**config.mk**
```make
export PLATFORM = asap7
export DESIGN_NAME = io_bus_arbiter
export DESIGN_NICKNAME = d
export VERILOG_FILES = /design/src/rtl/io_bus_arbiter_pkg.sv /design/src/rtl/io_bus_arbiter_rr_pick.sv /design/src/rtl/io_bus_arbiter.sv
export SDC_FILE = /design/constraint.sdc
export NUM_CORES = 1
export LEC_CHECK = 0
export BUFFER_PORTS_ARGS = -buffer_cell BUFx4_ASAP7_75t_R
export CORE_MARGIN = 1.2
export CORE_UTILIZATION = 40
export CORNER = TC
export DETAILED_ROUTE_END_ITERATION = 10
export GPL_TIMING_DRIVEN = 0
export PLACE_DENSITY = 0.68
export SKIP_LAST_GASP = 1
export SLEW_MARGIN = 10
export SYNTH_ARGS = -nofsm -noshare
export SYNTH_HDL_FRONTEND = slang
export SYNTH_SLANG_ARGS = --single-unit
```
**constraint.sdc**
```tcl
# times in ps, capacitances in fF
create_clock -name clk -period 500 [get_ports clk]
set_clock_uncertainty 20 [all_clocks]
set_input_delay 100 -clock clk [delete_from_list [all_inputs] [get_ports clk]]
set_output_delay 100 -clock clk [all_outputs]
set_load 2 [all_outputs]
```
**src/rtl/io_bus_arbiter_pkg.sv**
```systemverilog
// Shared encodings and the access legality rule for the IO-window bus arbiter.
// Latency: n/a (types and a pure function).
// Backpressure: n/a.
package io_bus_arbiter_pkg;

    typedef enum logic [1:0] {
        IOARB_IDLE   = 2'd0,
        IOARB_ACCESS = 2'd1,
        IOARB_DONE   = 2'd2
    } ioarb_state_t;

    localparam logic IOARB_M0 = 1'b0;
    localparam logic IOARB_M1 = 1'b1;

    localparam int unsigned IOMEM_SIZE   = 64;
    localparam int unsigned IOMEMRO_SIZE = 16;

    // Last touched byte is formed in 33 bits so addresses near 2^32 cannot wrap into range.
    function automatic logic ioarb_illegal(input logic [31:0] addr, input logic [3:0] wen,
                                           input int unsigned mem_size, input int unsigned memro_size);
        logic [32:0] last_byte;
        last_byte = {1'b0, addr} + 33'd3;
        return (last_byte >= {1'b0, mem_size}) || ((wen != 4'd0) && (addr < memro_size));
    endfunction

endpackage

```
**src/rtl/io_bus_arbiter_rr_pick.sv**
```systemverilog
// Two-way round-robin picker: the master that did not own the bus last wins a tie.
// Latency: combinational.
// Backpressure: masked requesters are simply not eligible.
module io_arb_rr_pick (
    input  logic [1:0] req,
    input  logic [1:0] mask,
    input  logic       last_owner,
    output logic       valid,
    output logic       winner
);
    logic [1:0] elig;

    assign elig   = req & ~mask;
    assign valid  = |elig;
    assign winner = (elig == 2'b11) ? !last_owner : elig[1];
endmodule

```
**src/rtl/io_bus_arbiter.sv**
```systemverilog
// Round-robin arbiter sharing the IO slave between two masters; IOARB_LOCK_EN adds bus locking.
// Latency: request sampled at E, slave access in E+1, ack in E+2 (errors ack in E+1).
// Backpressure: masters hold req until ack; the acked owner is masked during its ack cycle.
module io_bus_arbiter
    import io_bus_arbiter_pkg::*;
#(
    parameter int unsigned MEMRO_SIZE = IOMEMRO_SIZE,
    parameter int unsigned MEM_SIZE   = IOMEM_SIZE
) (
    input  logic        clk,
    input  logic        rst,
    input  logic        m0_req,
    input  logic [31:0] m0_addr,
    input  logic [3:0]  m0_wen,
    input  logic [31:0] m0_wdata,
    input  logic        m0_lock,
    input  logic        m1_req,
    input  logic [31:0] m1_addr,
    input  logic [3:0]  m1_wen,
    input  logic [31:0] m1_wdata,
    input  logic        m1_lock,
    output logic        m0_ack,
    output logic        m0_err,
    output logic        m1_ack,
    output logic        m1_err,
    output logic [31:0] m_rdata,
    output logic [31:0] out_addr,
    output logic [3:0]  out_wen,
    output logic [31:0] out_wdata,
    input  logic [31:0] in_rdata
);
    ioarb_state_t state;
    logic         last_owner;
    logic [1:0]   req;
    logic [1:0]   lock_in;
    logic [1:0]   mask;
    logic         pick_vld;
    logic         pick_win;
    logic [31:0]  sel_addr;
    logic [31:0]  sel_wdata;
    logic [3:0]   sel_wen;
    logic         sel_err;

    assign req     = {m1_req, m0_req};
    assign lock_in = {m1_lock, m0_lock};

`ifdef IOARB_LOCK_EN
    logic locked;
`else
    logic unused_lock;
    assign unused_lock = ^lock_in;
`endif

    // last_owner doubles as the owner of the transaction in flight.
    always_comb begin
        mask = 2'b00;
        if (state == IOARB_DONE)
            mask[last_owner] = 1'b1;
`ifdef IOARB_LOCK_EN
        if (locked && lock_in[last_owner])
            mask[!last_owner] = 1'b1;
`endif
    end

    io_arb_rr_pick u_pick (
        .req        (req),
        .mask       (mask),
        .last_owner (last_owner),
        .valid      (pick_vld),
        .winner     (pick_win)
    );

    always_comb begin
        sel_addr  = pick_win ? m1_addr  : m0_addr;
        sel_wen   = pick_win ? m1_wen   : m0_wen;
        sel_wdata = pick_win ? m1_wdata : m0_wdata;
        sel_err   = ioarb_illegal(sel_addr, sel_wen, MEM_SIZE, MEMRO_SIZE);
    end

    // Bus outputs double as the transaction latch; they are only non-zero during ACCESS.
    always_ff @(posedge clk) begin
        if (!rst) begin
            state      <= IOARB_IDLE;
            last_owner <= IOARB_M1;
            m0_ack     <= 1'b0;
            m0_err     <= 1'b0;
            m1_ack     <= 1'b0;
            m1_err     <= 1'b0;
            m_rdata    <= 32'd0;
            out_addr   <= 32'd0;
            out_wen    <= 4'd0;
            out_wdata  <= 32'd0;
`ifdef IOARB_LOCK_EN
            locked     <= 1'b0;
`endif
        end else begin
            m0_ack    <= 1'b0;
            m0_err    <= 1'b0;
            m1_ack    <= 1'b0;
            m1_err    <= 1'b0;
            out_addr  <= 32'd0;
            out_wen   <= 4'd0;
            out_wdata <= 32'd0;
            case (state)
                IOARB_ACCESS: begin
                    m_rdata <= in_rdata;
                    if (last_owner == IOARB_M1)
                        m1_ack <= 1'b1;
                    else
                        m0_ack <= 1'b1;
`ifdef IOARB_LOCK_EN
                    locked <= lock_in[last_owner];
`endif
                    state <= IOARB_DONE;
                end
                default: begin
`ifdef IOARB_LOCK_EN
                    if (!lock_in[last_owner])
                        locked <= 1'b0;
`endif
                    if (pick_vld) begin
                        last_owner <= pick_win;
                        if (sel_err) begin
                            if (pick_win == IOARB_M0) begin
                                m0_ack <= 1'b1;
                                m0_err <= 1'b1;
                            end else begin
                                m1_ack <= 1'b1;
                                m1_err <= 1'b1;
                            end
`ifdef IOARB_LOCK_EN
                            locked <= lock_in[pick_win];
`endif
                            state <= IOARB_DONE;
                        end else begin
                            out_addr  <= sel_addr;
                            out_wen   <= sel_wen;
                            out_wdata <= sel_wdata;
                            state     <= IOARB_ACCESS;
                        end
                    end else begin
                        state <= IOARB_IDLE;
                    end
                end
            endcase
        end
    end
endmodule

```
After elaboration in Yosys (flattened, before gate mapping) --
Cells that the tools add are included.
Word-level totals: register bits 107, bits in latches 0, RAM bits 0, bits in read-only memories 0, input port bits 174, output and inout port bits 104, memories 0
Cells by class: add/sub/neg operators 1, multiply operators 0, divide/modulo/power cells 0, magnitude comparators 4, equal/unequal tests 3, shift operators 0, muxes and demuxes 20, bitwise gates (word level) 5, reduce and logical (&&, ||, !) cells 10
Operators with widths (count):
- 2-to-1 mux 32 bit | 2
- adder 32 x 2 -> 33 bit, second input constant | 1
- >= comparator 33 x 7 -> 1 bit, second input constant | 1
- < comparator 32 x 5 -> 1 bit, second input constant | 1
- 2-to-1 mux 1 bit | 12
- 2-to-1 mux 2 bit | 4
- == test 2 bit, second input constant | 2
- 2-to-1 mux 4 bit | 1
- nonzero test 4 bit | 1
- OR reduction 2 bit | 2
- OR reduction 4 bit | 1
- inverter 1 bit | 3
- OR reduction 3 bit | 1
- bitwise AND 2 bit | 1
- == test 2 x 1 -> 1 bit, second input constant | 1
- logical AND 1 bit | 2
- < comparator 1 x 2 -> 1 bit, second input constant | 1
- inverter 2 bit | 1
- AND reduction 2 bit | 1
- demux 1 bit (select 1 bit) | 1
- >= comparator 1 bit, second input constant | 1
- logical NOT 1 bit | 1
- logical OR 1 bit | 1

Logic depth before layout (Yosys ltp) --
Gate-level depths: netlist of run 1.
word-level depth 16, depth in mapped cells 13

By module --
Synthesis of run 1 repeated with hierarchy kept, for this count alone.
Second synthesis, totals: cells, all modules 621, area total of the unflattened synthesis 77.099 um^2
Modules (own cells, without submodules):
- io_bus_arbiter | times used 1, cells each 615, area each 76.545 um^2, seq. area each 31.201 um^2
- io_arb_rr_pick | times used 1, cells each 6, area each 0.554 um^2, seq. area each 0.000 um^2

Worst setup path after synthesis of run 1 --
OpenSTA, ideal clock, no wires.
path type input -> register, start point in m0_req, end point reg out_addr[0], setup time 20.5 ps, arrival 481.7 ps, data required time 459.5 ps, setup slack -22.2 ps, cell stages on the path 12, path through INVx2 > OA211x2 > BUFx6f > OR5x1 > AO22x1 > OR4x1 > XOR2x2 > AND5x1 > AND4x1 > BUFx6f > BUFx6f > AND4x2
On the way: longest elaborated chain between the ends 8
RTL lines:
- start: declaration | line io_bus_arbiter.sv:12 | input logic m0_req,
- bitwise AND 2 bit (*) | line io_bus_arbiter_rr_pick.sv:13 | assign elig = req & ~mask;
- == test 2 bit | line io_bus_arbiter_rr_pick.sv:15 | assign winner = (elig == 2'b11) ? !last_owner : elig[1];
- 2-to-1 mux 1 bit | line io_bus_arbiter_rr_pick.sv:15
- 2-to-1 mux 32 bit or 2-to-1 mux 4 bit (tied branches) | line io_bus_arbiter.sv:74, io_bus_arbiter.sv:75
- adder 32 x 2 -> 33 bit, or another cell as far along | line io_bus_arbiter_pkg.sv:22 | last_byte = {1'b0, addr} + 33'd3;
- >= comparator 33 x 7 -> 1 bit or logical AND 1 bit (tied branches) | line io_bus_arbiter_pkg.sv:23 | return (last_byte >= {1'b0, mem_size}) || ((wen != 4'd0) && (addr < memro_size));
- logical OR 1 bit | line io_bus_arbiter_pkg.sv:23
- OR reduction 4 bit (no line)
- end signal: assignment | line io_bus_arbiter.sv:136 | out_addr <= sel_addr;
- end: declaration | line io_bus_arbiter.sv:27 | output logic [31:0] out_addr,
Mark *: on every way between the ends. The rest lies on a longest branch, timed or not. A chain may end at the register's enable or synchronous reset.

Worst setup path in the final report of run 1 --
start point reg state[1], end point reg out_wdata[19]
On the way: longest elaborated chain between the ends 11
RTL lines:
- start: declaration | line io_bus_arbiter.sv:32 | ioarb_state_t state;
- start signal: assignment | line io_bus_arbiter.sv:83 | state <= IOARB_IDLE;
- start signal: assignment | line io_bus_arbiter.sv:114 | state <= IOARB_DONE;
- start signal: assignment | line io_bus_arbiter.sv:134 | state <= IOARB_DONE;
- == test 2 bit | line io_bus_arbiter.sv:57 | if (state == IOARB_DONE)
- 2-to-1 mux 2 bit | line io_bus_arbiter.sv:57
- inverter 2 bit | line io_bus_arbiter_rr_pick.sv:13
- bitwise AND 2 bit | line io_bus_arbiter_rr_pick.sv:13
- == test 2 bit | line io_bus_arbiter_rr_pick.sv:15
- 2-to-1 mux 1 bit | line io_bus_arbiter_rr_pick.sv:15
- 2-to-1 mux 32 bit or 2-to-1 mux 4 bit (tied branches) | line io_bus_arbiter.sv:74, io_bus_arbiter.sv:75
- adder 32 x 2 -> 33 bit, or another cell as far along | line io_bus_arbiter_pkg.sv:22
- >= comparator 33 x 7 -> 1 bit or logical AND 1 bit (tied branches) | line io_bus_arbiter_pkg.sv:23
- logical OR 1 bit | line io_bus_arbiter_pkg.sv:23
- OR reduction 4 bit (no line)
- end signal: assignment | line io_bus_arbiter.sv:138 | out_wdata <= sel_wdata;
- end: declaration | line io_bus_arbiter.sv:29 | output logic [31:0] out_wdata,
Several ways; a longest one is shown, not always the timed one.

==> results of run 1 <==
## cell type report
type / count / area, um2 / area share (%)
plain buffers: 60 / 5.61 / 4.32
clock buffers: 11 / 1.24 / 0.954
clock inverters: 5 / 0.846 / 0.651
inverters: 120 / 5.28 / 4.06
multi-input cells: 492 / 51.7 / 39.8
flip-flops and latches: 107 / 31.2 / 24.0
well taps: 112 / 3.27 / 2.51
tie cells: 26 / 1.14 / 0.876
repair buffers: 291 / 29.6 / 22.8
## critical path, delay by kind of cell (launching register included)
| family | cells | cell delay, ps |
|---|---|---|
| flops | 1 | 70 |
| buf+inv | 4 | 96 |
| simple gates | 5 | 184 |
| compound gates | 3 | 107 |
## metrics by stage
step	setup WS, ps	setup TNS, ps	hold slack (ps)	instance area, um2	util [%]
after floorplan	-9.38	-320	51.2	94.4	-
after global placement	-75.5	-3225	43.2	126	54.6
after detailed placement	-75.9	-3230	43.2	126	54.6
after CTS	-1.81	-27.7	34.2	129	56.1
after global routing	-12.0	-356	30.6	130	56.4
final	-1.36	-3.92	35.3	130	56.4
## cell usage in the layout (no fill, tap or decap), types with 10 or more instances in the layout
cell type | synthesis | layout
AND4x2 | 37 | 37
OAI21x1 | 16 | 16
BUFx3 | 0 | 22
OR4x1 | 24 | 24
AND2x2 | 24 | 24
AND4x1 | 29 | 29
AND5x1 | 10 | 10
BUFx4 | 0 | 284
OR3x1 | 20 | 20
OA21x2 | 16 | 16
AOI21x1 | 20 | 20
TIELOx1 | 1 | 26
AOI22x1 | 11 | 11
AO21x1 | 90 | 90
AO22x1 | 39 | 38
NAND2x1 | 20 | 20
INVx1 | 118 | 118
AND3x1 | 79 | 79
BUFx2 | 50 | 41
DFFHQNx1 | 107 | 107
## state kept, by name, summed over array words and instances (netlist names)
register	cells
out_addr	32
m0_err	1
out_wen	4
out_wdata	32
m1_ack	1
last_owner	1
m_rdata	32
m0_ack	1
state	2
m1_err	1
## metal layers
layer	GRT usage, %	up-vias	share of wire [%]
M1	-	3408	-
M2	25.3	4449	37
M3	20.6	712	43
M4	4.50	166	13
M5	4.69	6	6.5
M6	0	0	0
M7	0	-	0
## power by group through the flow
stage / Clock [mW] / Combinational [mW] / Sequential, mW
floorplan: 0 / 0.0988 / 0.266
global placement: 0 / 0.164 / 0.266
detailed placement: 0 / 0.165 / 0.266
CTS: 0.147 / 0.167 / 0.255
global route: 0.154 / 0.176 / 0.255
finish: 0.145 / 0.169 / 0.255
## what timing repair did
item / CTS / global route
resized for setup: 8 / 5
hold endpoints to repair: 0 / 0
pin swaps: 6 / 0
setup buffers: 10 / 6
endpoints found under the setup margin: 38 / 42
## logic make-up after synthesis
group	after synthesis	synth area share (%)
buf+inv	180	11.1
flops	107	33.4
xor+xnor	15	2.58
other cells	1	0.0469
simple gates	267	28.1
compound gates	210	24.7
## worst max-delay path by stage
stage	from	to	slack, ps	cells after the start
floorplan	m0_addr[3]	out_addr[0]	-9	13
global placement	m1_req	out_wdata[26]	-76	13
detailed placement	m1_req	out_wdata[26]	-76	13
CTS	state[1]	out_wdata[14]	-2	12
global route	state[1]	out_wdata[19]	-12	12
finish	state[1]	out_wdata[19]	-1	12
==> results.yml, run 1 <==
detailed_routing:
  drtAntennaViolNets: 0
  routed_wl_um: 3010
  m3_length_um: 1290
  firstDrtPassIters: 4
  drtIter0Drc: 151
  drc: 0
  wl_m2_um: 1120
  dr_wl_m4_um: 404
  num_vias: 8741
  viasPerCell: 7.14
  wl_per_cell_um: 2.46
place:
  dp_hpwl_um: 2490
  dpl.cell_count: 1192
  io_buffers: 275
  place_congestion: 0.617
global_route:
  grt_max_degree: 20
  track_usage_pct: 11.2
  grt_pass1_vias: 7890
  gr-total-overflow: 0
  grt_pass1_wl_um: 4490
clocking:
  cts_tree: "built"
  ctsHtreeMaxLevel: 3
  cts_hold_buf: 0
  clockRootBuffer: "BUFx4"
  clk_latency_ps: 68
  cts.path.max_buffers: 2
  cts_sinks: 107
  cts_made_buffers: 9
  clk_pin_slew_worst_paths_ps: 34
synth:
  synthArstFlopShare_pct: 0
  synth_seq_cells: 107
  synth_most_common_cell: "INVx1"
  synthDistinctLibCells: 36
  synth_area_um2: 93.3
  synth_area_per_cell_um2: 0.120
  yosys_warnings: 1
  ys.flop_type: "DFFHQNx1"
  synth_common_cells: "INVx1 (118), DFFHQNx1 (107), AO21x1 (90)"
  ys_seq_area_share_pct: 33.4
  synth_top_cell_by_area: "DFFHQNx1"
  synth_top_cell_area_share_pct: 33.4
  synthCells: 780
  synthTopCellsByArea: "DFFHQNx1 (33%), AO21x1 (8.4%), AND3x1 (7.4%)"
timing:
  fin_crit_sh_pct: 100
  hold_viol: 0
  period_needed_ps: 501
  setup_violations: 7
  maxSlewHeadroom_pct: 78.0
  worst-slew-pin-transition_ps: 70.5
  clock.fmax_ghz: 1.99
  finalMaxSlewViolations: 0
  rsz0062_at_grt: "yes"
  layout_setup_ws_ps: -1.36
worst_setup_path:
  end_kind: "register"
  crit_path_frequent_cell: "BUFx6f"
  cp.required_ps: 534
  reg2reg_depth: 12
  start_kind: "register"
  path_cells: "OA211x2 > BUFx6f > BUFx12f > OR3x1 > OA211x2 > OR4x1 > AOI22x1 > AND5x1 > AND4x1 > BUFx6f > BUFx6f > AND4x2"
  path_class: "reg2reg"
  worst_path_max_delay_cell: "DFFHQNx1"
  crit_path_max_incr_delay_ps: 70
  r2r_setup_slack_ps: -1
  worstPathArrival_ps: 536
  cp_max_fo: 10
  r2r-start: "state[1]"
  r2r_end: "out_wdata[19]"
power_and_ir_drop:
  powerDensity_nw_per_um2: 4380
  p_total_mw: 0.569
  seq_power_share_pct: 44.8
  swShare_pct: 30.4
  internal-power_mw: 0.396
  power.switching_mw: 0.173
  p_leak_nw: 128
  peakVddDrop_v: 0.00214
  p_clk_share_pct: 25.5
  power_frac_comb_pct: 29.8
worst_hold_path:
  min-delay-start: "in_rdata[4]"
  min_path_cells: 2
  worstHoldPathType: "in2reg"
  hold_end: "m_rdata[4]"
status:
  violations: "setup timing"
  status: "complete, but fails checks"
finish:
  final_nets: 1281
  area_growth_pct: 39.2
  drive_gt1_share_pct: 43.2
  diodes: 0
  fillers: 1276
  finalNonFillerCells: 1224
floorplanning:
  die_y_um: 17.7
  ios: 278
  start_util_pct: 40.5
  die_x_um: 17.7
  die_area_um2: 312
  std_cell_rows: 56
  coreArea_um2: 230
run:
  maxCapViolations: 0
No activity file was read; power rests on OpenSTA's default activity.
==> run 2, diff against run 1 <==
--- a/config.mk
+++ b/config.mk
@@ -17,3 +17,4 @@
 export SYNTH_ARGS = -nofsm -noshare
 export SYNTH_HDL_FRONTEND = slang
 export SYNTH_SLANG_ARGS = --single-unit
+export TNS_END_PERCENT = 10
==> run 2 against run 1 <==
  * The run still ends with setup timing unresolved
  * Sequential power about the same
  * Clock power about the same
  * First-iteration DRC count decreased by 6.0%
  * Critical endpoint unchanged
  * Core utilization about the same
  * Combinational power about the same
  * Critical path depth unchanged
  * Maximum frequency decreased by 0.20%
  * Critical path type unchanged
  * Clock-buffer cell count unchanged
  * Global-route usage unchanged
==> results.yml, run 2 (synthesis results as in run 1) <==
timing:
  rsz0062_at_grt: "yes"
  clock.fmax_ghz: 1.99
  layout_setup_ws_ps: -2.35
  finalSetupTns_ps: -16.8
  worst-slew-pin-transition_ps: 71.7
  hold_ws_ps: 35.3
  finalMaxSlewViolations: 0
  maxSlewHeadroom_pct: 77.6
  period_needed_ps: 502
  fin_crit_sh_pct: 100
  setup_violations: 17
  hold_viol: 0
finish:
  fin_area_um2: 130
  final_cell_mix: "BUFx4 (284), INVx1 (118), DFFHQNx1 (107)"
  reg.largest.list: "m_rdata: 32 flops, out_addr: 32 flops, out_wdata: 32 flops"
  drive_gt1_share_pct: 43.1
  fillers: 1277
  final_nets: 1280
  finalNonFillerCells: 1223
  final_common_cell: "BUFx4"
  area_growth_pct: 39.1
  diodes: 0
  final_util_pct: 56.4
global_route:
  track_usage_pct: 11.2
  grt_pass1_vias: 7890
  grt_pass1_wl_um: 4490
  gr-total-overflow: 0
  grt_max_degree: 20
detailed_routing:
  drc: 0
  num_vias: 8844
  routed_wl_um: 3020
  drtIter0Drc: 142
  firstDrtPassIters: 4
  wl_per_cell_um: 2.47
  drtAntennaViolNets: 0
  viasPerCell: 7.23
worst_setup_path:
  path_class: "reg2reg"
  cp_max_fo: 10
  cp.required_ps: 534
  end_kind: "register"
  worstPathArrival_ps: 537
  start_kind: "register"
floorplanning:
  die_area_um2: 312
  die_x_um: 17.7
  die_y_um: 17.7
  std_cell_rows: 56
  ios: 278
  start_util_pct: 40.5
  coreArea_um2: 230
place:
  postPlaceCellArea_um2: 126
  place_congestion: 0.617
  dpl.cell_count: 1192
  pre_cts_ws_ps: -75.9
  io_buffers: 275
  dp_hpwl_um: 2490
clocking:
  ctsHtreeMaxLevel: 3
  cts_sinks: 107
  clockRootBuffer: "BUFx4"
  clk_pin_slew_worst_paths_ps: 34
  cts_made_buffers: 9
  clk_latency_ps: 68
  cts.path.max_buffers: 2
  cts_tree: "built"
power_and_ir_drop:
  p_leak_nw: 128
  powerDensity_nw_per_um2: 4380
  p_total_mw: 0.569
  peakVddDrop_v: 0.00214
run:
  maxCapViolations: 0
worst_hold_path:
  worstHoldPathType: "in2reg"
status:
  violations: "setup timing"
  status: "complete, but fails checks"
==> run 2: cell types whose count changed in the layout (fill, tap and decap cells not counted) <==
cell,before,now
BUFx2,41,42
BUFx3,22,20
==> run 2: worst paths after layout <==
kind / start / to / slack (ps) / cells after the start
hold / removal: in_rdata[4] / m_rdata[4] / 35 / 2
setup reg to reg: state[1] / out_wdata[19] / -2 / 12
hold reg to reg: m_rdata[11] / m_rdata[11] / 43 / 2
setup / recovery: state[1] / out_wdata[19] / -2 / 12
==> run 2: power by group <==
group,total [mW],internal (mW),switching (mW)
clock,0.145,0.0529,0.0920
combinational,0.169,0.0899,0.0795
sequential,0.255,0.253,0.00159
total,0.569,0.396,0.173
==> run 2: what timing repair did <==
action,CTS,global route
hold buffers,0,0
gates resized for setup,8,4
hold endpoints to repair,0,0
gates cloned,0,0
pin swaps,6,0
endpoints found under the setup margin,38,42
setup buffers,10,5
==> run 2: area by class of cell <==
class | count | area [um2] | share of cell area [%]
Sequential cell | 107 | 31.2 | 24.0
Clock inverter | 5 | 0.846 | 0.652
Buffer | 60 | 5.60 | 4.31
Timing Repair Buffer | 290 | 29.5 | 22.7
Inverter | 120 | 5.28 | 4.07
Tie cell | 26 | 1.14 | 0.876
Multi-Input combinational cell | 492 | 51.7 | 39.9
Clock buffer | 11 | 1.24 | 0.955
Tap cell | 112 | 3.27 | 2.52
==> run 2: critical path, cell delays in order, from the launching register on <==
cell	delay (ps)
DFFHQNx1	70
OA211x2	49
BUFx6f	28
BUFx12f	21
OR3x1	34
OA211x2	41
OR4x1	39
AOI22x1	17
AND5x1	42
AND4x1	35
BUFx6f	24
BUFx6f	23
AND4x2	34
==> run 2: per-layer routing <==
metal  wire length (um)  up-vias  GRT usage (%)
M1                    -     3406              -
M4                  405      170           4.50
M3                 1290      762           20.6
M2                 1120     4498           25.3
M7                    0        -              0
M5                  195        8           4.69
M6                    0        0              0
==> run 3, diff against run 2 <==
==> constraint.sdc (replaced) <==
# times in ps, capacitances in fF
create_clock -name clk -period 500 [get_ports clk]
set_clock_uncertainty 20 [all_clocks]
set_input_delay 50 -clock clk [delete_from_list [all_inputs] [get_ports clk]]
set_output_delay 50 -clock clk [all_outputs]
set_load 2 [all_outputs]
==> run 3 against run 2 <==
  * The run now ends clean
  * Flip-flop and latch count stayed put
  * Wire length grew 4.1%
  * Setup slack improved by 7.6 ps
==> results.yml, run 3 (synthesis results as in run 1) <==
global_route:
  grt_pass1_vias: 8334
  track_usage_pct: 11.6
  gr-total-overflow: 0
  grt_pass1_wl_um: 4660
  grt_max_degree: 21
worst_setup_path:
  r2r_setup_slack_ps: 5
  cp_max_fo: 10
  start_kind: "register"
  worstPathArrival_ps: 531
  path_class: "reg2reg"
  cp.required_ps: 536
  crit_start: "state[0]"
  r2r-start: "state[0]"
  r2r_end: "out_wdata[9]"
  end_kind: "register"
  reg2reg_depth: 13
detailed_routing:
  drtAntennaViolNets: 0
  firstDrtPassIters: 4
  m3_length_um: 1400
  wl_m2_um: 1160
  dr_wl_m4_um: 412
  drc: 0
  num_vias: 9100
  viasPerCell: 7.03
  drtIter0Drc: 178
  wl_per_cell_um: 2.43
  routed_wl_um: 3140
place:
  place_congestion: 0.629
  pre_cts_ws_ps: -25.8
  io_buffers: 275
  dp_hpwl_um: 2500
power_and_ir_drop:
  seq_power_share_pct: 42.7
  swShare_pct: 30.4
  p_clk_share_pct: 27.2
  p_total_mw: 0.596
  power_frac_comb_pct: 30.0
  internal-power_mw: 0.415
  peakVddDrop_v: 0.00201
  p_leak_nw: 132
  power.switching_mw: 0.181
  powerDensity_nw_per_um2: 4410
floorplanning:
  coreArea_um2: 230
  std_cell_rows: 56
  die_x_um: 17.7
  die_area_um2: 312
  die_y_um: 17.7
  start_util_pct: 40.5
  ios: 278
timing:
  clock.fmax_ghz: 2.02
  period_needed_ps: 495
  fin_crit_sh_pct: 99.0
  maxSlewHeadroom_pct: 79.5
  finalSetupTns_ps: 0
  layout_setup_ws_ps: 5.23
  finalMaxSlewViolations: 0
  worst-slew-pin-transition_ps: 65.7
  hold_viol: 0
  rsz0062_at_grt: "yes"
  setup_violations: 0
worst_hold_path:
  worstHoldPathType: "in2reg"
  hold_end: "out_wdata[2]"
  min-delay-start: "m1_wdata[2]"
  min_path_cells: 3
clocking:
  ctsHtreeMaxLevel: 3
  clk_latency_ps: 68
  cts.path.max_buffers: 2
  cts_sinks: 107
  clockRootBuffer: "BUFx4"
  cts_tree: "built"
  clk_pin_slew_worst_paths_ps: 36
  cts_made_buffers: 9
finish:
  reg.largest.list: "m_rdata: 32 flops, out_addr: 32 flops, out_wdata: 32 flops"
  drive_gt1_share_pct: 46.6
  area_growth_pct: 44.8
  final_common_cell: "BUFx4"
  final_util_pct: 58.7
  final_cell_mix: "BUFx4 (284), INVx1 (118), BUFx2 (115)"
  final_nets: 1351
  diodes: 0
run:
  maxCapViolations: 0
status:
  status: "complete, no violations"
run 3: cell types whose count changed in the layout (fill, tap and decap cells not counted), sizes merged:
cell     change
BUF         +71
CKINVDC      +1
INV          -1
run 3: routing by layer:
metal | global-route usage, % | vias up | part of all wire [%]
M7 | 0 | - | 0
M6 | 0 | 0 | 0
M5 | 3.91 | 0 | 5.4
M4 | 4.93 | 180 | 13
M3 | 22.0 | 772 | 44
M2 | 26.0 | 4600 | 37
M1 | - | 3548 | -
run 3: stage by stage:
stage          cells  instance area, um2  hold slack [ps]
2_1_floorplan    805                94.4             39.1
3_3_place_gp    1192                 126             43.2
3_5_place_dp    1192                 126             43.3
4_1_cts         1268                 133           0.0166
5_1_grt         1294                 135            0.156
6_report        1294                 135             1.38
run 3: cell type report:
| cell class | instances | area, um2 |
|---|---|---|
| Tap cell | 112 | 3.27 |
| Tie cell | 26 | 1.14 |
| Timing Repair Buffer | 361 | 34.5 |
| Buffer | 60 | 5.35 |
| Multi-Input combinational cell | 492 | 51.8 |
| Clock inverter | 5 | 1.06 |
| Inverter | 120 | 5.28 |
| Clock buffer | 11 | 1.47 |
| Sequential cell | 107 | 31.2 |
| Fill cell | 1220 | 95.1 |
run 3: worst max path at each step:
| stage | endpoint | slack, ps |
|---|---|---|
| 6_report | out_wdata[9] | 5 |
| 5_1_grt | out_wdata[5] | -4 |
| 4_1_cts | out_addr[2] | 0.04 |
| 3_5_place_dp | out_addr[2] | -26 |
| 3_3_place_gp | out_addr[2] | -25 |
| 2_1_floorplan | out_addr[0] | 12 |
run 3: power groups by stage:
stage / registers, mW / logic [mW] / clock network [mW]
after floorplan: 0.266 / 0.0988 / 0
after global placement: 0.266 / 0.164 / 0
after detailed placement: 0.266 / 0.165 / 0
after CTS: 0.255 / 0.174 / 0.164
after global routing: 0.255 / 0.186 / 0.171
final: 0.255 / 0.179 / 0.162
run 3: critical path: stages, from the launching register on:
cell      delay [ps]
DFFHQNx1          63
INVx2             11
OA211x2           40
OR4x1             40
BUFx6f            23
AO22x2            30
BUFx6f            23
OR5x1             51
OR4x1             47
AOI21x1           15
AND4x1            33
BUFx6f            24
BUFx6f            23
AND4x2            34
run 3: repair_timing:
action                     CTS  global route
gates cloned                 0             0
setup endpoints to repair   38            38
gates resized for setup      5             8
hold endpoints to repair    55            20
hold buffers                54            20
setup buffers                6             6
pin swaps                    1            10
